This design was run with modified .lib files in place of the original ASAP7 PDK's. Gate delays, capacitances and power were changed (see the excerpt below), so these are not the results of the original ASAP7. The PDK's .lef, .gds and wire RC files are unchanged.

==> src/rtl/reflet_mem_serializer_pkg.sv <==
// Shared definitions for the Reflet word-to-byte memory serializer:
// FSM state encoding, reduced-behaviour width codes and counter width.
package reflet_mem_serializer_pkg;

   // Serializer FSM states.
   typedef enum logic [1:0] {
      ST_IDLE   = 2'b00,
      ST_ACCESS = 2'b01,
      ST_DONE   = 2'b10
   } state_t;

   // Reduced-behaviour width codes as produced by the upstream stage.
   localparam logic [1:0] RB_FULL = 2'b00;
   localparam logic [1:0] RB_32   = 2'b01;
   localparam logic [1:0] RB_16   = 2'b10;
   localparam logic [1:0] RB_8    = 2'b11;

   // Width of byte counts and byte indices; wordsize/8 never exceeds 16.
   localparam int CNT_W = 8;

endpackage

==> src/rtl/reflet_mem_serializer_if.sv <==
// Bus bundle between the Reflet core memory port, the serializer and the
// 8-bit external memory.
//
// Handshake semantics:
//   core side   - cpu_req is sampled only while busy is low; acceptance is
//                 the rising edge where cpu_req=1 and the serializer is idle.
//                 cpu_ready pulses for exactly one cycle when the access has
//                 completed; busy covers acceptance up to and including the
//                 cpu_ready cycle.
//   memory side - mem_req=1 presents one byte transfer (mem_addr,
//                 mem_write_en, mem_data_out held stable). The transfer
//                 completes on the rising edge where mem_ack=1; mem_data_in
//                 is valid in that same cycle. mem_ack with mem_req=0 is
//                 ignored.
interface reflet_mem_serializer_if #(
   parameter int wordsize = 16
);
   logic                cpu_req;
   logic                cpu_write_en;
   logic [wordsize-1:0] cpu_addr;
   logic [wordsize-1:0] cpu_data_out;
   logic [1:0]          reduced_behavior_bits;
   logic [wordsize-1:0] cpu_data_in;
   logic                cpu_ready;
   logic                busy;

   logic                mem_req;
   logic                mem_write_en;
   logic [wordsize-1:0] mem_addr;
   logic [7:0]          mem_data_out;
   logic [7:0]          mem_data_in;
   logic                mem_ack;

   // Environment view: core plus external memory.
   modport master (
      output cpu_req, cpu_write_en, cpu_addr, cpu_data_out, reduced_behavior_bits,
      input  cpu_data_in, cpu_ready, busy,
      input  mem_req, mem_write_en, mem_addr, mem_data_out,
      output mem_data_in, mem_ack
   );

   // Serializer view.
   modport slave (
      input  cpu_req, cpu_write_en, cpu_addr, cpu_data_out, reduced_behavior_bits,
      output cpu_data_in, cpu_ready, busy,
      output mem_req, mem_write_en, mem_addr, mem_data_out,
      input  mem_data_in, mem_ack
   );
endinterface

==> src/rtl/reflet_byte_count.sv <==
// Maps a reduced-behaviour code to the number of bytes an access moves,
// clamped to the bytes actually present in a core word.
module reflet_byte_count
   import reflet_mem_serializer_pkg::*;
#(
   parameter int wordsize = 16
) (
   input  logic [1:0]       bits_i,
   output logic [CNT_W-1:0] n_o
);

   localparam logic [CNT_W-1:0] MAX_BYTES = CNT_W'(wordsize / 8);

   logic [CNT_W-1:0] raw_n;

   // Decode the width code, then clamp to the word size.
   always_comb begin
      raw_n = MAX_BYTES;
      case (bits_i)
         RB_32:   raw_n = CNT_W'(4);
         RB_16:   raw_n = CNT_W'(2);
         RB_8:    raw_n = CNT_W'(1);
         default: raw_n = MAX_BYTES;
      endcase
      n_o = (raw_n > MAX_BYTES) ? MAX_BYTES : raw_n;
   end

endmodule

==> src/rtl/reflet_mem_serializer.sv <==
// Splits each core word access into little-endian byte transfers on an
// 8-bit request/acknowledge memory bus. Only the bytes required by the
// latched reduced-behaviour width are transferred.
module reflet_mem_serializer
   import reflet_mem_serializer_pkg::*;
#(
   parameter int wordsize = 16
) (
   input  logic                    clk,
   input  logic                    reset,
   reflet_mem_serializer_if.slave  bus,
   output state_t                  dbg_state_o
);

   localparam int NBYTES = wordsize / 8;

   state_t              state_q, state_d;
   logic [wordsize-1:0] addr_q;
   logic [wordsize-1:0] wdata_q;
   logic                we_q;
   logic [CNT_W-1:0]    n_q;
   logic [CNT_W-1:0]    idx_q;
   logic [wordsize-1:0] rd_q, rd_d;
   logic [wordsize-1:0] rdata_q;

   logic [CNT_W-1:0]    n_w;
   logic                accept;
   logic                last_ack;
   logic [7:0]          wbyte;

   reflet_byte_count #(.wordsize(wordsize)) u_byte_count (
      .bits_i (bus.reduced_behavior_bits),
      .n_o    (n_w)
   );

   // FSM state register.
   always_ff @(posedge clk or posedge reset) begin
      if (reset) state_q <= ST_IDLE;
      else       state_q <= state_d;
   end

   // Next-state logic plus the acceptance and final-byte strobes.
   always_comb begin
      state_d  = state_q;
      accept   = 1'b0;
      last_ack = 1'b0;
      case (state_q)
         ST_IDLE: begin
            if (bus.cpu_req) begin
               state_d = ST_ACCESS;
               accept  = 1'b1;
            end
         end
         ST_ACCESS: begin
            if (bus.mem_ack && (idx_q == n_q - CNT_W'(1))) begin
               state_d  = ST_DONE;
               last_ack = 1'b1;
            end
         end
         ST_DONE: state_d = ST_IDLE;
         default: state_d = ST_IDLE;
      endcase
   end

   // Select the current write byte and merge the incoming read byte.
   always_comb begin
      wbyte = 8'h00;
      rd_d  = rd_q;
      for (int b = 0; b < NBYTES; b++) begin
         if (idx_q == CNT_W'(b)) begin
            wbyte          = wdata_q[b*8 +: 8];
            rd_d[b*8 +: 8] = bus.mem_data_in;
         end
      end
   end

   // Transaction latches, byte index counter and read assembly.
   always_ff @(posedge clk or posedge reset) begin
      if (reset) begin
         addr_q  <= '0;
         wdata_q <= '0;
         we_q    <= 1'b0;
         n_q     <= '0;
         idx_q   <= '0;
         rd_q    <= '0;
         rdata_q <= '0;
      end else if (accept) begin
         addr_q  <= bus.cpu_addr;
         wdata_q <= bus.cpu_data_out;
         we_q    <= bus.cpu_write_en;
         n_q     <= n_w;
         idx_q   <= '0;
         if (!bus.cpu_write_en) rd_q <= '0;
      end else if ((state_q == ST_ACCESS) && bus.mem_ack) begin
         if (!we_q) rd_q <= rd_d;
         if (last_ack) begin
            // Publish the assembled word on entry to DONE; writes keep the
            // previous read result visible.
            if (!we_q) rdata_q <= rd_d;
         end else begin
            idx_q <= idx_q + CNT_W'(1);
         end
      end
   end

   // Outputs decoded from registered state only; zero outside ACCESS.
   assign bus.mem_req      = (state_q == ST_ACCESS);
   assign bus.mem_write_en = (state_q == ST_ACCESS) && we_q;
   assign bus.mem_addr     = (state_q == ST_ACCESS) ? (addr_q + wordsize'(idx_q)) : '0;
   assign bus.mem_data_out = (state_q == ST_ACCESS) ? wbyte : 8'h00;
   assign bus.cpu_ready    = (state_q == ST_DONE);
   assign bus.busy         = (state_q != ST_IDLE);
   assign bus.cpu_data_in  = rdata_q;
   assign dbg_state_o      = state_q;

endmodule

==> src/flat_wrapper.sv <==
// flat-port wrapper written by rule: the top's interface ports become plain ports
module reflet_mem_serializer_flat import reflet_mem_serializer_pkg::*;
#(
   parameter int wordsize = 16
)
  (clk, reset, dbg_state_o, bus_cpu_req, bus_cpu_write_en, bus_cpu_addr, bus_cpu_data_out, bus_reduced_behavior_bits, bus_cpu_data_in, bus_cpu_ready, bus_busy, bus_mem_req, bus_mem_write_en, bus_mem_addr, bus_mem_data_out, bus_mem_data_in, bus_mem_ack);
  reflet_mem_serializer_if #(.wordsize(wordsize)) bus_i ();
  input  logic clk;
  input  logic reset;
  output state_t dbg_state_o;
  input wire logic [$bits(bus_i.cpu_req)-1:0] bus_cpu_req;
  input wire logic [$bits(bus_i.cpu_write_en)-1:0] bus_cpu_write_en;
  input wire logic [$bits(bus_i.cpu_addr)-1:0] bus_cpu_addr;
  input wire logic [$bits(bus_i.cpu_data_out)-1:0] bus_cpu_data_out;
  input wire logic [$bits(bus_i.reduced_behavior_bits)-1:0] bus_reduced_behavior_bits;
  output wire logic [$bits(bus_i.cpu_data_in)-1:0] bus_cpu_data_in;
  output wire logic [$bits(bus_i.cpu_ready)-1:0] bus_cpu_ready;
  output wire logic [$bits(bus_i.busy)-1:0] bus_busy;
  output wire logic [$bits(bus_i.mem_req)-1:0] bus_mem_req;
  output wire logic [$bits(bus_i.mem_write_en)-1:0] bus_mem_write_en;
  output wire logic [$bits(bus_i.mem_addr)-1:0] bus_mem_addr;
  output wire logic [$bits(bus_i.mem_data_out)-1:0] bus_mem_data_out;
  input wire logic [$bits(bus_i.mem_data_in)-1:0] bus_mem_data_in;
  input wire logic [$bits(bus_i.mem_ack)-1:0] bus_mem_ack;
  assign bus_i.cpu_req = bus_cpu_req;
  assign bus_i.cpu_write_en = bus_cpu_write_en;
  assign bus_i.cpu_addr = bus_cpu_addr;
  assign bus_i.cpu_data_out = bus_cpu_data_out;
  assign bus_i.reduced_behavior_bits = bus_reduced_behavior_bits;
  assign bus_cpu_data_in = bus_i.cpu_data_in;
  assign bus_cpu_ready = bus_i.cpu_ready;
  assign bus_busy = bus_i.busy;
  assign bus_mem_req = bus_i.mem_req;
  assign bus_mem_write_en = bus_i.mem_write_en;
  assign bus_mem_addr = bus_i.mem_addr;
  assign bus_mem_data_out = bus_i.mem_data_out;
  assign bus_i.mem_data_in = bus_mem_data_in;
  assign bus_i.mem_ack = bus_mem_ack;
  reflet_mem_serializer #(.wordsize(wordsize)) u_core (.clk(clk), .reset(reset), .bus(bus_i), .dbg_state_o(dbg_state_o));
endmodule
==> config.mk <==
export PLATFORM = asap7
export DESIGN_NAME = reflet_mem_serializer_flat
export DESIGN_NICKNAME = d
export VERILOG_FILES = /design/src/rtl/reflet_mem_serializer_pkg.sv /design/src/rtl/reflet_mem_serializer_if.sv /design/src/rtl/reflet_byte_count.sv /design/src/rtl/reflet_mem_serializer.sv /design/src/flat_wrapper.sv
export SDC_FILE = /design/constraint.sdc
export NUM_CORES = 1
export LEC_CHECK = 0
export BC_NLDM_LIB_FILES = /design/modified/asap7sc7p5t_AO_RVT_FF_nldm_211120.lib /design/modified/asap7sc7p5t_INVBUF_RVT_FF_nldm_220122.lib /design/modified/asap7sc7p5t_OA_RVT_FF_nldm_211120.lib /design/modified/asap7sc7p5t_SIMPLE_RVT_FF_nldm_211120.lib /design/modified/asap7sc7p5t_SEQ_RVT_FF_nldm_220123.lib
export BUFFER_PORTS_ARGS = -buffer_cell BUFx2_ASAP7_75t_R
export CORE_ASPECT_RATIO = 0.7
export CORE_MARGIN = 1
export CORE_UTILIZATION = 30
export CORNER = BC
export DETAILED_ROUTE_END_ITERATION = 10
export PLACE_DENSITY_LB_ADDON = 0.2
export SYNTH_ARGS = -nofsm -noshare
export SYNTH_HDL_FRONTEND = slang
export SYNTH_HIERARCHICAL = 1
export SYNTH_MINIMUM_KEEP_SIZE = 0
export SYNTH_SLANG_ARGS = --single-unit
==> constraint.sdc <==
# times in ps, capacitances in fF
create_clock -name clk -period 945 [get_ports clk]
set_input_delay 94.5 -clock clk [delete_from_list [all_inputs] [get_ports clk]]
set_output_delay 94.5 -clock clk [all_outputs]
set_load 1 [all_outputs]
==> asap7_excerpts/config.mk <==
# Some lines of asap7/config.mk
# The design's config.mk overrides what is set with ?=.
export DONT_USE_CELLS          = *x1p*_ASAP7* *xp*_ASAP7*
export DONT_USE_CELLS          += SDF* ICG*
export IO_PLACER_H             ?= M4
export IO_PLACER_V             ?= M5
export MIN_ROUTING_LAYER       ?= M2
export MIN_CLK_ROUTING_LAYER   ?= M4
export MAX_ROUTING_LAYER       ?= M7
==> asap7_excerpts/tech.lef <==
# Some lines of asap7/lef/asap7_tech_1x_201209.lef
LAYER M2
  TYPE ROUTING ;
  DIRECTION HORIZONTAL ;
  WIDTH 0.018 ;
  PITCH 0.045 0.036 ;
END M2
LAYER M3
  TYPE ROUTING ;
  DIRECTION VERTICAL ;
  PITCH 0.036 ;
  WIDTH 0.018 ;
END M3
LAYER M4
  TYPE ROUTING ;
  DIRECTION HORIZONTAL ;
  PITCH 0.048 ;
  WIDTH 0.024 ;
END M4
LAYER M5
  TYPE ROUTING ;
  DIRECTION VERTICAL ;
  PITCH 0.048 ;
  WIDTH 0.024 ;
END M5
LAYER M6
  TYPE ROUTING ;
  DIRECTION HORIZONTAL ;
  PITCH 0.064 ;
  WIDTH 0.032 ;
END M6
LAYER M7
  TYPE ROUTING ;
  DIRECTION VERTICAL ;
  PITCH 0.064 ;
  WIDTH 0.032 ;
  TYPE ROUTING ;
  DIRECTION VERTICAL ;
END M7
# Some lines of asap7/lef/asap7sc7p5t_28_R_1x_220121a.lef
SITE asap7sc7p5t
  CLASS CORE ;
  SIZE 0.054 BY 0.270 ;
END asap7sc7p5t
==> asap7_excerpts/setRC.tcl <==
# Some lines of asap7/setRC.tcl
# Resistance in kohm and capacitance in fF, per um of wire. Final timing uses extracted values instead.
set_layer_rc -layer M2 -resistance 4.62311E-02 -capacitance 1.84542E-01
set_layer_rc -layer M3 -resistance 3.63251E-02 -capacitance 1.53955E-01
set_layer_rc -layer M4 -resistance 2.03083E-02 -capacitance 1.89434E-01
set_layer_rc -layer M5 -resistance 1.93005E-02 -capacitance 1.71593E-01
set_layer_rc -layer M6 -resistance 1.18619E-02 -capacitance 1.76146E-01
set_layer_rc -layer M7 -resistance 1.25311E-02 -capacitance 1.47030E-01
set_wire_rc -signal -resistance 3.23151E-02 -capacitance 1.73323E-01
set_wire_rc -clock -resistance 5.13971E-02 -capacitance 1.44549E-01
==> asap7_excerpts/modified/cells.lib <==
/* modified .lib: these are not the original PDK's values */
/* An excerpt, not the whole library; the values are the modified ones that the flow read. It holds,
   for a selection of cell families, the type with the most instances after synthesis (run 1). Some
   cells of the worst setup path after synthesis (run 1) are included. Delay tables are given for
   some arcs of that path, cut to the rows and columns near its slews and loads. Of an arc's
   conditions, only those that set its delay on the path are kept. Further tables are examples, with
   their first few index points only. All files have the units and conditions of the first. Other
   cells, attributes and tables are omitted. */
/* /design/modified/asap7sc7p5t_AO_RVT_FF_nldm_211120.lib (modified) */
library (asap7sc7p5t_AO_RVT_FF_nldm_211120) {
  delay_model : table_lookup;
  capacitive_load_unit (1,ff);
  leakage_power_unit : "1pW";
  time_unit : "1ps";
  voltage_unit : "1V";
  nom_voltage : 0.77;
  lu_table_template (delay_template_7x7_x1) {
    variable_1 : input_net_transition;
    variable_2 : total_output_net_capacitance;
  }
  cell (AO21x1_ASAP7_75t_R) {
    area : 0.08748;
    leakage_power () {
      value : 47.5688;
    }
    pin (Y) {
      direction : output;
      function : "(A1 * A2) + (B)";
      max_capacitance : 46.08;
      timing () {
        related_pin : "A1";
        timing_sense : positive_unate;
        timing_type : combinational;
        cell_rise (delay_template_7x7_x1) {
          index_1 ("5, 10, 20");
          index_2 ("0.72, 1.44");
          values ( \
            "12.5516, 14.8671", \
            "13.4453, 15.7646", \
            "14.925, 17.2868" \
          );
        }
      }
    }
    pin (A1) {
      direction : input;
      capacitance : 0.545607;
    }
    pin (A2) {
      direction : input;
      capacitance : 0.558072;
    }
    pin (B) {
      direction : input;
      capacitance : 0.558327;
    }
  }
}
/* /design/modified/asap7sc7p5t_INVBUF_RVT_FF_nldm_220122.lib (modified) */
library (asap7sc7p5t_INVBUF_RVT_FF_nldm_211120) {
  lu_table_template (delay_template_7x7_x1) {
    variable_1 : input_net_transition;
    variable_2 : total_output_net_capacitance;
  }
  cell (BUFx2_ASAP7_75t_R) {
    area : 0.0729;
    leakage_power () {
      value : 29.5727;
    }
    pin (Y) {
      direction : output;
      function : "A";
      max_capacitance : 92.16;
    }
    pin (A) {
      direction : input;
      capacitance : 0.559731;
    }
  }
  cell (BUFx3_ASAP7_75t_R) {
    area : 0.08748;
    pin (Y) {
      direction : output;
      function : "A";
      max_capacitance : 92.16;
      timing () {
        related_pin : "A";
        timing_sense : positive_unate;
        timing_type : combinational;
        cell_fall (delay_template_7x7_x1) {
          index_1 ("10, 20");
          index_2 ("2.88, 5.76");
          values ( \
            "21.4071, 25.1735", \
            "25.689, 29.4624" \
          );
        }
      }
    }
    pin (A) {
      direction : input;
      capacitance : 0.672708;
    }
  }
  cell (INVx1_ASAP7_75t_R) {
    area : 0.04374;
    leakage_power () {
      value : 22.5052;
    }
    pin (Y) {
      direction : output;
      function : "!A";
      max_capacitance : 46.08;
      timing () {
        related_pin : "A";
        timing_sense : negative_unate;
        timing_type : combinational;
        cell_rise (delay_template_7x7_x1) {
          index_1 ("10, 20");
          index_2 ("0.72, 1.44");
          values ( \
            "7.80342, 10.3514", \
            "10.2499, 13.6344" \
          );
        }
      }
    }
    pin (A) {
      direction : input;
      capacitance : 0.485438;
    }
  }
}
/* /design/modified/asap7sc7p5t_OA_RVT_FF_nldm_211120.lib (modified) */
library (asap7sc7p5t_OA_RVT_FF_nldm_211120) {
  lu_table_template (delay_template_7x7_x1) {
    variable_1 : input_net_transition;
    variable_2 : total_output_net_capacitance;
  }
  power_lut_template (power_template_7x7_x1) {
    variable_1 : input_transition_time;
    variable_2 : total_output_net_capacitance;
  }
  cell (OA211x2_ASAP7_75t_R) {
    area : 0.11664;
    pin (Y) {
      direction : output;
      function : "(A1 * B * C) + (A2 * B * C)";
      max_capacitance : 92.16;
      timing () {
        related_pin : "B";
        timing_sense : positive_unate;
        timing_type : combinational;
        when : "(A1 * A2 * C)";
        cell_fall (delay_template_7x7_x1) {
          index_1 ("5, 10, 20");
          index_2 ("1.44, 2.88");
          values ( \
            "36.055, 40.1142", \
            "38.2878, 42.3424", \
            "42.6979, 46.7583" \
          );
        }
      }
    }
    pin (A1) {
      direction : input;
      capacitance : 0.422109;
    }
    pin (A2) {
      direction : input;
      capacitance : 0.444927;
    }
    pin (B) {
      direction : input;
      capacitance : 0.340873;
    }
    pin (C) {
      direction : input;
      capacitance : 0.348864;
    }
  }
  cell (OA21x2_ASAP7_75t_R) {
    area : 0.10206;
    leakage_power () {
      value : 61.5644;
    }
    pin (Y) {
      direction : output;
      function : "(A1 * B) + (A2 * B)";
      max_capacitance : 92.16;
      internal_power () {
        related_pin : "B";
        when : "(!A1 * A2)";
        rise_power (power_template_7x7_x1) {
          index_1 ("5, 10");
          index_2 ("1.44, 2.88");
          values ( \
            "0.134871, 0.141113", \
            "0.131206, 0.137033" \
          );
        }
      }
    }
    pin (A1) {
      direction : input;
      capacitance : 0.482318;
    }
    pin (A2) {
      direction : input;
      capacitance : 0.505822;
    }
    pin (B) {
      direction : input;
      capacitance : 0.49633;
    }
  }
}
/* /design/modified/asap7sc7p5t_SIMPLE_RVT_FF_nldm_211120.lib (modified) */
library (asap7sc7p5t_SIMPLE_RVT_FF_nldm_250407) {
  lu_table_template (delay_template_7x7) {
    variable_1 : input_net_transition;
    variable_2 : total_output_net_capacitance;
  }
  power_lut_template (power_template_7x7) {
    variable_1 : input_transition_time;
    variable_2 : total_output_net_capacitance;
  }
  cell (AND2x4_ASAP7_75t_R) {
    area : 0.1458;
    pin (Y) {
      direction : output;
      function : "(A * B)";
      max_capacitance : 184.32;
      timing () {
        related_pin : "B";
        timing_sense : positive_unate;
        timing_type : combinational;
        cell_rise (delay_template_7x7) {
          index_1 ("10, 20");
          index_2 ("2.88, 5.76, 11.52");
          values ( \
            "24.0348, 27.8975, 34.5867", \
            "28.031, 31.9165, 38.6035" \
          );
        }
      }
    }
    pin (A) {
      direction : input;
      capacitance : 1.01546;
    }
    pin (B) {
      direction : input;
      capacitance : 0.97857;
    }
  }
  cell (AND3x1_ASAP7_75t_R) {
    area : 0.08748;
    cell_leakage_power : 45.7824;
    leakage_power () {
      value : 45.7824;
    }
    pin (Y) {
      direction : output;
      function : "(A * B * C)";
      max_capacitance : 46.08;
    }
    pin (A) {
      direction : input;
      capacitance : 0.58799;
    }
    pin (B) {
      direction : input;
      capacitance : 0.551202;
    }
    pin (C) {
      direction : input;
      capacitance : 0.580875;
    }
  }
  cell (FAx1_ASAP7_75t_R) {
    area : 0.20412;
    pin (CON) {
      direction : output;
      function : "(!A * !B) + (!A * !CI) + (!B * !CI)";
      max_capacitance : 46.08;
      timing () {
        related_pin : "CI";
        timing_sense : negative_unate;
        timing_type : combinational;
        when : "(A * !B)";
        cell_fall (delay_template_7x7) {
          index_1 ("10, 20, 40");
          index_2 ("0.72, 1.44");
          values ( \
            "11.4435, 14.2623", \
            "14.1176, 17.0254", \
            "17.7163, 21.5494" \
          );
        }
      }
    }
    pin (SN) {
      direction : output;
      function : "(A * B * !CI) + (A * !B * CI) + (!A * B * CI) + (!A * !B * !CI)";
      max_capacitance : 46.08;
    }
    pin (A) {
      direction : input;
      capacitance : 1.49159;
    }
    pin (B) {
      direction : input;
      capacitance : 1.63665;
    }
    pin (CI) {
      direction : input;
      capacitance : 1.20544;
    }
  }
  cell (MAJx2_ASAP7_75t_R) {
    area : 0.13122;
    cell_leakage_power : 83.4013;
    leakage_power () {
      value : 83.4013;
    }
    pin (Y) {
      direction : output;
      function : "(A * B) + (A * C) + (B * C)";
      max_capacitance : 92.16;
    }
    pin (A) {
      direction : input;
      capacitance : 0.481865;
    }
    pin (B) {
      direction : input;
      capacitance : 0.913011;
    }
    pin (C) {
      direction : input;
      capacitance : 0.786254;
    }
  }
  cell (NAND2x1_ASAP7_75t_R) {
    area : 0.08748;
    cell_leakage_power : 46.0044;
    leakage_power () {
      value : 46.0044;
    }
    pin (Y) {
      direction : output;
      function : "(!A) + (!B)";
      max_capacitance : 46.08;
      timing () {
        related_pin : "A";
        timing_sense : negative_unate;
        timing_type : combinational;
        cell_rise (delay_template_7x7) {
          index_1 ("5, 10, 20");
          index_2 ("0.72, 1.44");
          values ( \
            "11.012, 13.8552", \
            "13.3395, 16.1996", \
            "17.4579, 20.8611" \
          );
        }
      }
      internal_power () {
        related_pin : "B";
        rise_power (power_template_7x7) {
          index_1 ("5, 10, 20");
          index_2 ("0.72, 1.44, 2.88");
          values ( \
            "0.225323, 0.246351, 0.265591", \
            "0.205508, 0.223752, 0.244972", \
            "0.198503, 0.209417, 0.224059" \
          );
        }
      }
    }
    pin (A) {
      direction : input;
      capacitance : 0.895553;
    }
    pin (B) {
      direction : input;
      capacitance : 0.896856;
    }
  }
  cell (NOR2x1_ASAP7_75t_R) {
    area : 0.08748;
    cell_leakage_power : 32.111;
    leakage_power () {
      value : 32.111;
    }
    pin (Y) {
      direction : output;
      function : "(!A * !B)";
      max_capacitance : 46.08;
      timing () {
        related_pin : "A";
        timing_sense : negative_unate;
        timing_type : combinational;
        cell_rise (delay_template_7x7) {
          index_1 ("5, 10");
          index_2 ("0.72, 1.44");
          values ( \
            "6.38392, 8.16131", \
            "7.53061, 9.36473" \
          );
        }
      }
    }
    pin (A) {
      direction : input;
      capacitance : 0.751714;
    }
    pin (B) {
      direction : input;
      capacitance : 0.761891;
    }
  }
  cell (OR3x1_ASAP7_75t_R) {
    area : 0.08748;
    cell_leakage_power : 45.8682;
    leakage_power () {
      value : 45.8682;
    }
    pin (Y) {
      direction : output;
      function : "(A) + (B) + (C)";
      max_capacitance : 46.08;
    }
    pin (A) {
      direction : input;
      capacitance : 0.575252;
    }
    pin (B) {
      direction : input;
      capacitance : 0.539605;
    }
    pin (C) {
      direction : input;
      capacitance : 0.568716;
    }
  }
  cell (OR4x1_ASAP7_75t_R) {
    area : 0.10206;
    pin (Y) {
      direction : output;
      function : "(A) + (B) + (C) + (D)";
      max_capacitance : 46.08;
      timing () {
        related_pin : "C";
        timing_sense : positive_unate;
        timing_type : combinational;
        cell_fall (delay_template_7x7) {
          index_1 ("5, 10, 20");
          index_2 ("0.72, 1.44, 2.88");
          values ( \
            "31.2637, 34.8667, 40.7473", \
            "32.3805, 35.9669, 41.854", \
            "34.5892, 38.1711, 44.0586" \
          );
        }
      }
    }
    pin (A) {
      direction : input;
      capacitance : 0.578098;
    }
    pin (B) {
      direction : input;
      capacitance : 0.540008;
    }
    pin (C) {
      direction : input;
      capacitance : 0.538854;
    }
    pin (D) {
      direction : input;
      capacitance : 0.55479;
    }
  }
  cell (TIEHIx1_ASAP7_75t_R) {
    area : 0.04374;
    cell_leakage_power : 0.536205;
    leakage_power () {
      value : 0.536205;
    }
    pin (H) {
      direction : output;
      function : "1";
    }
  }
  cell (XNOR2x2_ASAP7_75t_R) {
    area : 0.16038;
    cell_leakage_power : 84.9008;
    leakage_power () {
      value : 84.9008;
    }
    pin (Y) {
      direction : output;
      function : "(A * B) + (!A * !B)";
      max_capacitance : 92.16;
    }
    pin (A) {
      direction : input;
      capacitance : 0.757568;
    }
    pin (B) {
      direction : input;
      capacitance : 0.710038;
    }
  }
  cell (XOR2x2_ASAP7_75t_R) {
    area : 0.16038;
    pin (Y) {
      direction : output;
      function : "(A * !B) + (!A * B)";
      max_capacitance : 92.16;
      timing () {
        related_pin : "B";
        timing_sense : non_unate;
        timing_type : combinational;
        cell_rise (delay_template_7x7) {
          index_1 ("10, 20, 40");
          index_2 ("1.44, 2.88");
          values ( \
            "37.5803, 41.4663", \
            "41.9614, 45.844", \
            "48.516, 52.3813" \
          );
        }
      }
    }
    pin (A) {
      direction : input;
      capacitance : 0.697078;
    }
    pin (B) {
      direction : input;
      capacitance : 0.757218;
    }
  }
}
/* /design/modified/asap7sc7p5t_SEQ_RVT_FF_nldm_220123.lib (modified) */
library (asap7sc7p5t_SEQ_RVT_FF_nldm_220123) {
  lu_table_template (delay_template_7x7) {
    variable_1 : input_net_transition;
    variable_2 : total_output_net_capacitance;
  }
  power_lut_template (passive_power_template_7x1) {
    variable_1 : input_transition_time;
  }
  cell (DFFASRHQNx1_ASAP7_75t_R) {
    area : 0.37908;
    leakage_power () {
      value : 70.5483;
    }
    pin (QN) {
      direction : output;
      function : "IQN";
      max_capacitance : 46.08;
      timing () {
        related_pin : "CLK";
        timing_sense : non_unate;
        timing_type : rising_edge;
        cell_fall (delay_template_7x7) {
          index_1 ("5, 10");
          index_2 ("1.44, 2.88");
          values ( \
            "57.0214, 65.9268", \
            "59.1888, 68.0952" \
          );
        }
      }
    }
    pin (CLK) {
      direction : input;
      capacitance : 0.427679;
      internal_power () {
        when : "(!D * !RESETN * !SETN * !QN)";
        rise_power (passive_power_template_7x1) {
          index_1 ("5, 10, 20");
          values ( \
            "0.32112, 0.316474, 0.311973" \
          );
        }
      }
    }
    pin (D) {
      direction : input;
      capacitance : 0.529915;
    }
    pin (RESETN) {
      direction : input;
      capacitance : 0.682473;
    }
    pin (SETN) {
      direction : input;
      capacitance : 0.989791;
    }
    ff (IQN,IQNN) {
      clear : "!SETN";
      clocked_on : "CLK";
      next_state : "!D";
      preset : "!RESETN";
    }
  }
}
The following results are with the modified .lib, not the original.
* Word level (Yosys, flattened, before mapping)
Index checks and enable logic that the tools add are counted.
Word-level totals: register bits 83, output and inout port bits 46, input port bits 47, logic and storage cells 58
Cells by class: bitwise gates (word level) 2, reductions and logical operators 11, multiplexer cells 22, add/sub/neg operators 3, magnitude comparators 1, eq/ne operators 11
Operators with widths (number):
- 2-to-1 mux 16 bit | 5
- 2-to-1 mux 8 bit | 9
- adder 16 x 8 -> 16 bit | 1
- adder 8 x 1 -> 8 bit, second input constant | 1
- == test 8 x 1 -> 1 bit, second input constant | 1
- == test 8 bit | 1
- zero test 8 bit | 1
- subtractor 8 x 1 -> 8 bit, second input constant | 1
- inequality test 2 bit, second input constant | 3
- one-hot mux 3 bit (2 select lines) | 1
- == test 2 x 1 -> 1 bit, second input constant | 2
- == test 2 bit, second input constant | 2
- 2-to-1 mux 1 bit | 4
- 2-to-1 mux 2 bit | 2
- inequality test 2 x 1 -> 1 bit, second input constant | 2
- one-hot mux 2 bit (2 select lines) | 1
- AND reduction 2 bit | 2
- AND reduction 4 bit | 1
- nonzero test 2 bit | 2
- greater-than comparator 3 x 2 -> 1 bit, second input constant | 1
- logical AND 1 bit | 3
- AND reduction 3 bit | 1
- zero test 2 bit | 1
- inverter 1 bit | 2

* Depth between registers and ports, before layout
Gate-level depths: netlist (run 1).
depth after elaboration 8, mapped depth 11, mapped depth without buffers 10

* Cells and area by module
The synthesis (run 1) kept the hierarchy.
By module, submodules not included:
- reflet_mem_serializer | area each 71.690 µm², cells each 519, sequential area each 31.464 µm², instances 1
- reflet_byte_count | area each 0.714 µm², cells each 9, sequential area each 0.000 µm², instances 1

* Worst setup path after synthesis (run 1)
Ideal clock, no wire load.
path kind register to output, from reg u_core.addr_q[0], to out bus_mem_addr[10], data arrival time 370.4 ps, required time 850.5 ps, stages on the path, launching flop included 12, buffers on the path 1, slack 480.1 ps, cell sequence DFFASRHQNx1 > OR2x2 > INVx1 > FAx1 > MAJx2 > OR5x1 > OA211x2 > OA211x2 > BUFx3 > OR4x1 > XOR2x2 > AND2x4
Between the ends: longest elaborated chain between the ends 2
Ends and longest elaborated chain:
- start: declaration | line reflet_mem_serializer.sv:18 | logic [wordsize-1:0] addr_q;
- start signal: assignment | line reflet_mem_serializer.sv:88 | addr_q <= bus.cpu_addr;
- adder 16 x 8 -> 16 bit | line reflet_mem_serializer.sv:109 | assign bus.mem_addr = (state_q == ST_ACCESS) ? (addr_q + wordsize'(idx_q)) : '0;
- 2-to-1 mux 16 bit | line reflet_mem_serializer.sv:109
- end: declaration | line flat_wrapper.sv:21 | output wire logic [$bits(bus_i.mem_addr)-1:0] bus_mem_addr;
No other way between the ends.

* Worst setup path in the final report (run 1)
from reg u_core.idx_q[0], to out bus_mem_addr[10]
Between the ends: longest elaborated chain between the ends 2
Ends and longest elaborated chain:
- start: declaration | line reflet_mem_serializer.sv:22 | logic [CNT_W-1:0] idx_q;
- start signal: assignment | line reflet_mem_serializer.sv:101 | idx_q <= idx_q + CNT_W'(1);
- adder 16 x 8 -> 16 bit | line reflet_mem_serializer.sv:109
- 2-to-1 mux 16 bit | line reflet_mem_serializer.sv:109
No other way between the ends.

* The excerpt's cells in the synthesized netlist (run 1)
Cells by type:
- DFFASRHQNx1 | number 83, area 31.464 µm²
- NAND2x1 | number 67, area 5.861 µm²
- OA21x2 | number 64, area 6.532 µm²
- INVx1 | number 61, area 2.668 µm²
- BUFx2 | number 37, area 2.697 µm²
- AND3x1 | number 30, area 2.624 µm²
- AO21x1 | number 29, area 2.537 µm²
- OR3x1 | number 25, area 2.187 µm²
- OA211x2 | number 13, area 1.516 µm²
- XNOR2x2 | number 12, area 1.925 µm²
- XOR2x2 | number 10, area 1.604 µm²
- MAJx2 | number 7, area 0.919 µm²
- OR4x1 | number 7, area 0.714 µm²
- BUFx3 | number 5, area 0.437 µm²
- NOR2x1 | number 5, area 0.437 µm²
- AND2x4 | number 2, area 0.292 µm²
- FAx1 | number 1, area 0.204 µm²
- TIEHIx1 | number 1, area 0.044 µm²
- other types (15) | number 69, area 7.742 µm²
- all cells | number 528, area 72.404 µm²

* Cell delays on the worst setup path before layout (run 1)
Ideal clock, no wire load.
Launch: path kind register to output, clock arrival at the launching flip-flop 0.0 ps
Arc by arc:
- DFFASRHQNx1 | arc CLK to QN, edge in and out rise to fall, input slew 0.0 ps, fanout 3, load capacitance 2.12 fF, cell delay 59.1 ps, output arrival 59.1 ps
- OR2x2 | arc B to Y, edge in and out fall to fall, input slew 32.1 ps, fanout 2, load capacitance 1.27 fF, cell delay 29.0 ps, output arrival 88.1 ps
- INVx1 | arc A to Y, edge in and out fall to rise, input slew 10.4 ps, fanout 1, load capacitance 1.20 fF, cell delay 9.6 ps, output arrival 97.7 ps
- FAx1 | arc CI to CON, edge in and out rise to fall, input slew 12.0 ps, fanout 2, load capacitance 1.43 fF, cell delay 14.8 ps, output arrival 112.5 ps
- MAJx2 | arc C to Y, edge in and out fall to fall, input slew 24.8 ps, fanout 2, load capacitance 0.96 fF, cell delay 21.5 ps, output arrival 134.0 ps
- OR5x1 | arc D to Y, edge in and out fall to fall, input slew 7.5 ps, fanout 1, load capacitance 0.34 fF, cell delay 37.3 ps, output arrival 171.3 ps
- OA211x2 | arc C to Y, edge in and out fall to fall, input slew 11.7 ps, fanout 2, load capacitance 0.92 fF, cell delay 39.7 ps, output arrival 211.0 ps
- OA211x2 | arc B to Y, edge in and out fall to fall, input slew 14.0 ps, fanout 1, load capacitance 0.67 fF, cell delay 37.9 ps, output arrival 248.9 ps
- BUFx3 | arc A to Y, edge in and out fall to fall, input slew 13.1 ps, fanout 6, load capacitance 3.72 fF, cell delay 23.9 ps, output arrival 272.8 ps
- OR4x1 | arc C to Y, edge in and out fall to fall, input slew 13.4 ps, fanout 2, load capacitance 1.29 fF, cell delay 36.0 ps, output arrival 308.8 ps
- XOR2x2 | arc B to Y, edge in and out fall to rise, input slew 17.0 ps, fanout 1, load capacitance 0.98 fF, cell delay 39.4 ps, output arrival 348.2 ps
- AND2x4 | arc B to Y, edge in and out rise to rise, input slew 11.7 ps, fanout 1, load capacitance 1.00 fF, cell delay 22.2 ps, output arrival 370.4 ps
End of the path: data arrival time 370.4 ps, required time 850.5 ps, slack 480.1 ps

The following results are with the modified .lib, not the original.
==> results of run 1 <==
## cell usage after synthesis (6+ instances only)
library cell  instances  area (um^2)
MAJx2                 7        0.919
NAND2x1              67         5.86
OAI21x1               7        0.816
OA211x2              13         1.52
AO32x1               16         1.87
DFFASRHQNx1          83         31.5
AND3x1               30         2.62
AO21x1               29         2.54
OR4x1                 7        0.714
AND2x2               13         1.14
BUFx2                37         2.70
OA21x2               64         6.53
INVx1                61         2.67
OR3x1                25         2.19
AND4x1                6        0.612
OR2x2                10        0.875
XOR2x2               10         1.60
XNOR2x2              12         1.92
## kinds of logic after synthesis
logic type               synth area share, %
AND/OR/NAND/NOR                         20.8
AO/OA/AOI/OAI                           20.1
buffers and inverters                   8.38
flip-flops                              43.5
XOR/XNOR                                5.60
adder cells (fa/ha/maj)                 1.55
other                                  0.121
## layout make-up
| cell class | instances | share of cell area, % |
|---|---|---|
| Sequential cell | 83 | 37.5 |
| Multi-Input combinational cell | 338 | 41.4 |
| Clock buffer | 12 | 1.68 |
| Tap cell | 94 | 3.27 |
| Tie cell | 89 | 4.64 |
| Inverter | 61 | 3.20 |
| Timing Repair Buffer | 93 | 8.09 |
| Clock inverter | 3 | 0.208 |
## power by group
| part | switching, mW | internal [mW] | total (mW) | leakage, nW |
|---|---|---|---|---|
| combinational | 0.184 | 0.198 | 0.382 | 18.6 |
| sequential | 0.0582 | 0.198 | 0.256 | 3.59 |
| clock | 0.0402 | 0.0344 | 0.0747 | 0.448 |
| total | 0.283 | 0.430 | 0.713 | 22.6 |
## cells in the final DEF (no fill, tap or decap)
| master | instances |
|---|---|
| AOI211x1 | 1 |
| AND3x1 | 30 |
| OR5x1 | 1 |
| AND2x2 | 13 |
| TIEHIx1 | 83 |
| OR2x2 | 10 |
| FAx1 | 1 |
| BUFx4 | 9 |
| AND4x1 | 6 |
| AOI21x1 | 3 |
| OR3x1 | 25 |
| BUFx6f | 1 |
| INVx4 | 1 |
| BUFx8 | 2 |
| OAI21x1 | 7 |
| NAND2x1 | 67 |
| BUFx2 | 92 |
| XOR2x2 | 10 |
| INVx1 | 62 |
| OA31x2 | 2 |
| OAI22x1 | 2 |
| BUFx3 | 1 |
| INVx2 | 1 |
| XNOR2x1 | 3 |
| OA211x2 | 13 |
| AND2x4 | 2 |
| OR4x1 | 7 |
| TIELOx1 | 6 |
| NOR2x1 | 5 |
| AO32x1 | 16 |
| DFFASRHQNx1 | 83 |
| MAJx2 | 7 |
| OA21x2 | 64 |
| XNOR2x2 | 12 |
| AND5x1 | 2 |
| AO21x1 | 29 |
## sequential cells by signal, summed over array words and instances, names as in the netlist
signal                  flops
u_core/rd_q                16
u_core/bus.cpu_data_in     16
u_core/wdata_q             16
u_core/n_q                  8
u_core/addr_q              16
u_core/dbg_state_o          2
u_core/idx_q                8
u_core/we_q                 1
## path summary, 6_finish.rpt
kind | from | end | slack (ps) | cells past startpoint
min in group clk | bus_cpu_addr[7] | u_core/addr_q[7] | 42 | 2
hold / removal | reset | u_core/rd_q[11] | 38 | 2
max in group asynchronous | reset | u_core/wdata_q[1] | 781 | 3
hold reg to reg | u_core/rd_q[13] | u_core/rd_q[13] | 59 | 2
setup reg to reg | u_core/idx_q[0] | u_core/bus.cpu_data_in[5] | 479 | 5
setup / recovery | u_core/idx_q[0] | bus_mem_addr[10] | 284 | 11
## through the flow
stage / total power, mW / hold WS (ps) / cells / setup WS (ps) / instance area (um^2)
detailed placement: 0.644 / 57.8 / 758 / 356 / 82.4
global route: 0.750 / 35.2 / 773 / 262 / 84.0
floorplan: 0.554 / 56.6 / 615 / 480 / 76.2
CTS: 0.719 / 35.4 / 773 / 275 / 84.0
finish: 0.713 / 37.6 / 773 / 284 / 84.0
global placement: 0.639 / 57.4 / 758 / 362 / 82.4
## layer usage
metal / up-vias / global-route usage, % / wire (um)
M2: 2967 / 17.1 / 760
M7: - / 0 / 0
M5: 0 / 1.75 / 54
M1: 1960 / - / -
M4: 56 / 2.72 / 138
M6: 0 / 0 / 0
M3: 299 / 10.9 / 686
==> results.json, run 1 <==
{
  "grt_pass1_wl_um": 2590,
  "crit_slowest_cell": "DFFASRHQNx1",
  "dpl.hpwl_um": 1190,
  "fmax_mhz": 1510,
  "grt-ovfl-total": 0,
  "grt.total_usage_pct": 6.58,
  "yosys_warnings": 34,
  "htree_levels": 3,
  "tightestPinTransition_ps": 247,
  "diodes": 0,
  "hold_buffers": 0,
  "cp_top_family": "simple AND/OR/NAND/NOR gates",
  "synth.lib_cells_used.distinct": 33,
  "core_um2": 235,
  "grt_pass1_vias": 4798,
  "fin_tns_setup_ps": 0,
  "final_nets": 723,
  "die_h_um": 15.0,
  "yosys_most_used_dff": "DFFASRHQNx1",
  "drcViolationCount": 0,
  "vias": 5282,
  "hp-class": "input port to asynchronous set/reset pin",
  "cts_tree": "done",
  "peakVddDrop_mv": 1.57,
  "seq_area_um2": 31.5,
  "synth-seq-area-share_pct": 43.5,
  "path_cells": "OR2x2, INVx1, FAx1, MAJx2, OR5x1, OA211x2, OA211x2, OR4x1, XOR2x2, AND2x4, BUFx2",
  "n_fill_cell": 1198,
  "syn_area_um2": 72.4,
  "rows": 47,
  "avgRoutedWirePerCell_um": 2.12,
  "max_stage_delay_ps": 146,
  "die_x_um": 20.6,
  "final_util_pct": 35.7,
  "viasPerCell": 6.83,
  "root_buffer": "BUFx4",
  "cts_resized": 0,
  "leakage_nw": 22.6,
  "initial_core_util_pct": 30.8,
  "drv_cap": 0,
  "first_pass_iters": 4,
  "post-route-period-util_pct": 70.0,
  "worstPathRequired_ps": 851,
  "final_hold_viol_count": 0,
  "area_growth_pct": 15.9,
  "totalWireLength_um": 1640,
  "path_max_fanout": 31,
  "crit_top_cell": "OA211x2",
  "relSlewSlack_pct": 22.8,
  "status": "finished, final reports clean",
  "numCtsBuffers": 9,
  "ios": 93,
  "die-area_um2": 308,
  "drive_gt1_share_pct": 35.3,
  "finalCriticalPeriod_ps": 661,
  "setup_viol": 0,
  "gp_congestion": 0.547,
  "rsz0062_at_grt": "no",
  "antenna_left": 0,
  "async_reset_ff_share_pct": 100,
  "clock_skew_ps": 3.78,
  "end_kind": "output pin",
  "grt_max_degree": 67,
  "cts.clk_slew.worst_paths_ps": 24,
  "critPathBufInv": 2,
  "synth_seq_cells": 83,
  "drt_iter0_markers": 122,
  "syn_inst": 528,
  "clock_path_buffers": 2,
  "maxSlewViolCount": 0,
  "post_cts.repair.setup_buffers": 0,
  "crit_arrival_ps": 567,
  "critical_path_class": "flip-flop to output pin",
  "start_kind": "flip-flop",
  "power_density_nw_per_um2": 8490,
  "port_buffers": 92,
  "cts_sinks": 83,
  "multi_input_area_um2": 34.8,
  "synth_area_per_cell_um2": 0.137,
  "clk_latency_ps": 68
}
Note: power is estimated with default switching activity, not from simulation.
==> run 2, diff against run 1 <==
Clock period 945 ps to 550 ps, I/O delays scaled along.
The following results are with the modified .lib, not the original.
==> results.json, run 2 (synthesis gave the netlist of run 1 again) <==
{
  "die-area_um2": 308,
  "drt_iter0_markers": 123,
  "totalWireLength_um": 1640,
  "status": "finished, final reports clean",
  "cts_tree": "done",
  "first_pass_iters": 3,
  "cts.clk_slew.worst_paths_ps": 26,
  "grt_max_degree": 54,
  "hp-class": "input port to flip-flop",
  "cts_resized": 0,
  "clock_skew_ps": 4.26,
  "vias": 5386,
  "place_ws_ps": 101,
  "n_fill_cell": 1171,
  "tightestPinTransition_ps": 183,
  "drv_cap": 0,
  "maxSlewViolCount": 0,
  "end_kind": "output pin",
  "peakVddDrop_mv": 3.10,
  "root_buffer": "BUFx4",
  "rows": 47,
  "use_m3_pct": 10.6,
  "leakage_nw": 23.5,
  "final_hold_viol_count": 0,
  "final_nets": 755,
  "fin_hold_ws_ps": 5.21,
  "htree_levels": 3,
  "multi_input_area_um2": 34.8,
  "power_density_nw_per_um2": 14600,
  "m2_usage_pct": 17.3,
  "initial_core_util_pct": 30.8,
  "post-route-period-util_pct": 96.4,
  "dpl.hpwl_um": 1190,
  "grt_pass1_vias": 4806,
  "final_common_cell": "BUFx2",
  "ios": 93,
  "setup_ws_ps": 20.1,
  "start_kind": "flip-flop",
  "finalCriticalPeriod_ps": 530,
  "grt_pass1_wl_um": 2570,
  "place_area_um2": 82.6,
  "setup_viol": 0,
  "top_usage_layer": "M2",
  "path_max_fanout": 7,
  "post_cts.repair.setup_buffers": 0,
  "critical_path_class": "flip-flop to output pin",
  "antenna_left": 0,
  "crit_arrival_ps": 475,
  "worstPathRequired_ps": 495,
  "cts_sinks": 83,
  "grt.total_usage_pct": 6.50,
  "fmax_mhz": 1890,
  "diodes": 0,
  "fin_tns_setup_ps": 0,
  "die_x_um": 20.6,
  "grt-ovfl-total": 0,
  "clock_path_buffers": 2,
  "final_cell_area_um2": 87.1,
  "drcViolationCount": 0,
  "seq_area_um2": 31.5,
  "final_cell_mix": "121 x BUFx2, 83 x DFFASRHQNx1, 83 x TIEHIx1",
  "die_h_um": 15.0,
  "relSlewSlack_pct": 42.7,
  "grtUsagem4_pct": 2.55,
  "core_um2": 235,
  "avgRoutedWirePerCell_um": 2.03,
  "clk_latency_ps": 69,
  "port_buffers": 92,
  "gp_congestion": 0.541,
  "drive_gt1_share_pct": 38.6,
  "viasPerCell": 6.68,
  "numCtsBuffers": 9,
  "area_growth_pct": 20.4,
  "rsz0062_at_grt": "no"
}
-- run 2: changes by cell type in the layout (fill, tap and decap cells not counted), sizes merged --
| cell | before | now |
|---|---|---|
| BUF | 105 | 139 |
| INV | 64 | 63 |
-- run 2: final timing paths --
| kind | startpoint | cells past startpoint | slack (ps) | to |
|---|---|---|---|---|
| worst max-delay path | u_core/idx_q[1] | 10 | 20 | bus_mem_addr[10] |
| worst min-delay path | bus_mem_data_in[6] | 2 | 5 | u_core/rd_q[6] |
| worst max register to register | u_core/idx_q[4] | 8 | 135 | u_core/bus.cpu_data_in[5] |
| worst min register to register | u_core/rd_q[15] | 2 | 59 | u_core/rd_q[15] |
| max in group asynchronous | reset | 3 | 410 | u_core/wdata_q[6] |
| min in group asynchronous | reset | 2 | 18 | u_core/dbg_state_o[1] |
-- run 2: timing repair --
item	in CTS	in global routing
hold buffers	10	19
endpoints found under the setup margin	0	0
endpoints found under the hold margin	11	23
-- run 2: area by class of cell --
class	count	area share, %
Clock buffer	14	2.56
Clock inverter	2	0.201
Inverter	61	3.08
Multi-Input combinational cell	338	39.9
Sequential cell	83	36.1
Tap cell	94	3.15
Tie cell	89	4.47
Timing Repair Buffer	125	10.5
-- run 2: metal layers --
layer  wire (um)  vias to the layer above  share of wire, %
M5            56                        0               3.4
M7             0                        -                 0
M6             0                        0                 0
M4           132                       48               8.1
M1             -                     2027                 -
M3           671                      297                41
M2           779                     3014                48
-- run 2: per-stage QoR --
step | utilization (%) | total power, mW | std cells
CTS | 36.5 | 1.28 | 787
detailed placement | 35.2 | 1.10 | 761
floorplan | - | 0.952 | 615
global route | 37.1 | 1.34 | 806
global placement | 35.2 | 1.10 | 761
finish | 37.1 | 1.28 | 806
-- run 2: power breakdown --
group | leakage [nW] | internal (mW) | total, mW | switching, mW
Clock | 0.766 | 0.101 | 0.177 | 0.0761
Sequential | 3.59 | 0.340 | 0.428 | 0.0877
Combinational | 19.1 | 0.340 | 0.671 | 0.331
Total | 23.5 | 0.782 | 1.28 | 0.494
-- run 2: worst max-delay path: stages (launching register included) --
cell	delay, ps
DFFASRHQNx1	83
INVx1	26
FAx1	21
MAJx2	22
OR5x1	39
OA211x2	42
OA211x2	50
OR4x1	41
XOR2x2	40
AND2x4	22
BUFx2	20
==> run 3, diff against run 2 <==
Settings changed: CORE_MARGIN 1 to 2, MAX_ROUTING_LAYER from default to M5.
The following results are with the modified .lib, not the original.
==> results.json, run 3 (synthesis gave the netlist of run 1 again) <==
{
  "crit_arrival_ps": 471,
  "numCtsBuffers": 9,
  "port_buffers": 92,
  "endpoint": "bus_mem_addr[10]",
  "reg2reg_from": "u_core/idx_q[4]",
  "area_growth_pct": 19.5,
  "final_common_cell": "BUFx2",
  "end_kind": "output pin",
  "p_switching_uw": 493,
  "relSlewSlack_pct": 33.4,
  "final_nets": 754,
  "power_density_nw_per_um2": 14300,
  "drcViolationCount": 0,
  "critical_path_class": "flip-flop to output pin",
  "peakVddDrop_mv": 2.35,
  "clock_path_buffers": 2,
  "pwr-share-comb_pct": 54.4,
  "total_power_mw": 1.24,
  "ff2ff_path_depth": 8,
  "antenna_left": 0,
  "start_kind": "flip-flop",
  "totalWireLength_um": 1720,
  "clock_skew_ps": 3.69,
  "dpl.hpwl_um": 1280,
  "leakage_nw": 23.3,
  "grt_max_degree": 64,
  "final_cell_mix": "119 x BUFx2, 83 x DFFASRHQNx1, 83 x TIEHIx1",
  "rsz0062_at_grt": "no",
  "seqPwrFrac_pct": 34.5,
  "viasPerCell": 6.60,
  "worstPathRequired_ps": 495,
  "clock_power_share_pct": 11.1,
  "place_ws_ps": 103,
  "fin_hold_ws_ps": 5.58,
  "placed_cells": 762,
  "final_util_pct": 36.9,
  "initial_core_util_pct": 30.9,
  "avgRoutedWirePerCell_um": 2.14,
  "place_area_um2": 82.8,
  "die_x_um": 22.6,
  "grt.total_usage_pct": 7.17,
  "vias": 5314,
  "n_fill_cell": 1211,
  "path_max_fanout": 7,
  "grt_pass1_wl_um": 2670,
  "post_cts.repair.setup_buffers": 0,
  "tightestPinTransition_ps": 213,
  "r2r_end": "u_core/bus.cpu_data_in[13]",
  "fmax_mhz": 1900,
  "final_hold_viol_count": 0,
  "swShare_pct": 39.8,
  "grt-ovfl-total": 0,
  "root_buffer": "BUFx4",
  "maxSlewViolCount": 0,
  "core_um2": 234,
  "grt_pass1_vias": 4832,
  "cp-startpoint": "u_core/idx_q[1]",
  "cts.clk_slew.worst_paths_ps": 25,
  "setup_ws_ps": 23.7,
  "cts_resized": 0,
  "drv_cap": 0,
  "ios": 93,
  "die_h_um": 17.0,
  "final_cell_area_um2": 86.5,
  "cts_tree": "done",
  "first_pass_iters": 4,
  "post-route-period-util_pct": 95.7,
  "drt_iter0_markers": 129,
  "fin_tns_setup_ps": 0,
  "rows": 47,
  "status": "finished, final reports clean",
  "internal_power_uw": 746,
  "finalCriticalPeriod_ps": 526,
  "stdcell_count": 805,
  "hp-class": "input port to flip-flop",
  "setup_viol": 0,
  "gp_congestion": 0.598,
  "htree_levels": 3,
  "regToRegSetupSlack_ps": 115,
  "clk_latency_ps": 68,
  "drive_gt1_share_pct": 38.4,
  "diodes": 0,
  "cts_sinks": 83,
  "hold_buffers": 21,
  "die-area_um2": 384
}
==> run 3: worst min-delay path by stage <==
stage / from / endpoint / depth (start not counted)
after floorplan: bus_mem_data_in[0] / u_core/rd_q[0] / 1
after global placement: u_core/rd_q[3] / u_core/rd_q[3] / 2
after detailed placement: u_core/rd_q[9] / u_core/rd_q[9] / 2
after CTS: bus_cpu_addr[2] / u_core/addr_q[2] / 2
after global routing: bus_mem_data_in[3] / u_core/rd_q[11] / 2
final: bus_mem_data_in[5] / u_core/rd_q[5] / 2
==> run 3: per-layer routing <==
metal / GRT usage (%) / wire length, um / vias to the layer above
M1: - / - / 2023
M2: 13.8 / 800 / 2953
M3: 9.02 / 696 / 265
M4: 2.28 / 134 / 73
M5: 2.12 / 92 / 0
M6: - / 0 / 0
M7: - / 0 / -
==> run 3: final cells by class <==
type,instances,area (um^2),area share (%)
clock buffers,13,1.53,1.77
repair buffers,124,9.17,10.6
flip-flops and latches,83,31.5,36.4
clock inverters,3,0.233,0.270
inverters,61,2.68,3.10
well taps,94,2.74,3.17
tie cells,89,3.89,4.50
multi-input cells,338,34.8,40.2
==> run 3: power by group through the flow <==
stage / sequential, mW / combinational (mW) / clock, mW
finish: 0.428 / 0.673 / 0.137
global route: 0.438 / 0.720 / 0.148
CTS: 0.429 / 0.682 / 0.142
detailed placement: 0.435 / 0.676 / 0
global placement: 0.434 / 0.672 / 0
floorplan: 0.410 / 0.541 / 0
==> run 3: critical path, stage by stage, from the launching register on <==
cell	delay, ps
DFFASRHQNx1	82
INVx1	25
FAx1	21
MAJx2	22
OR5x1	38
OA211x2	41
OA211x2	48
OR4x1	41
XOR2x2	41
AND2x4	22
BUFx2	20
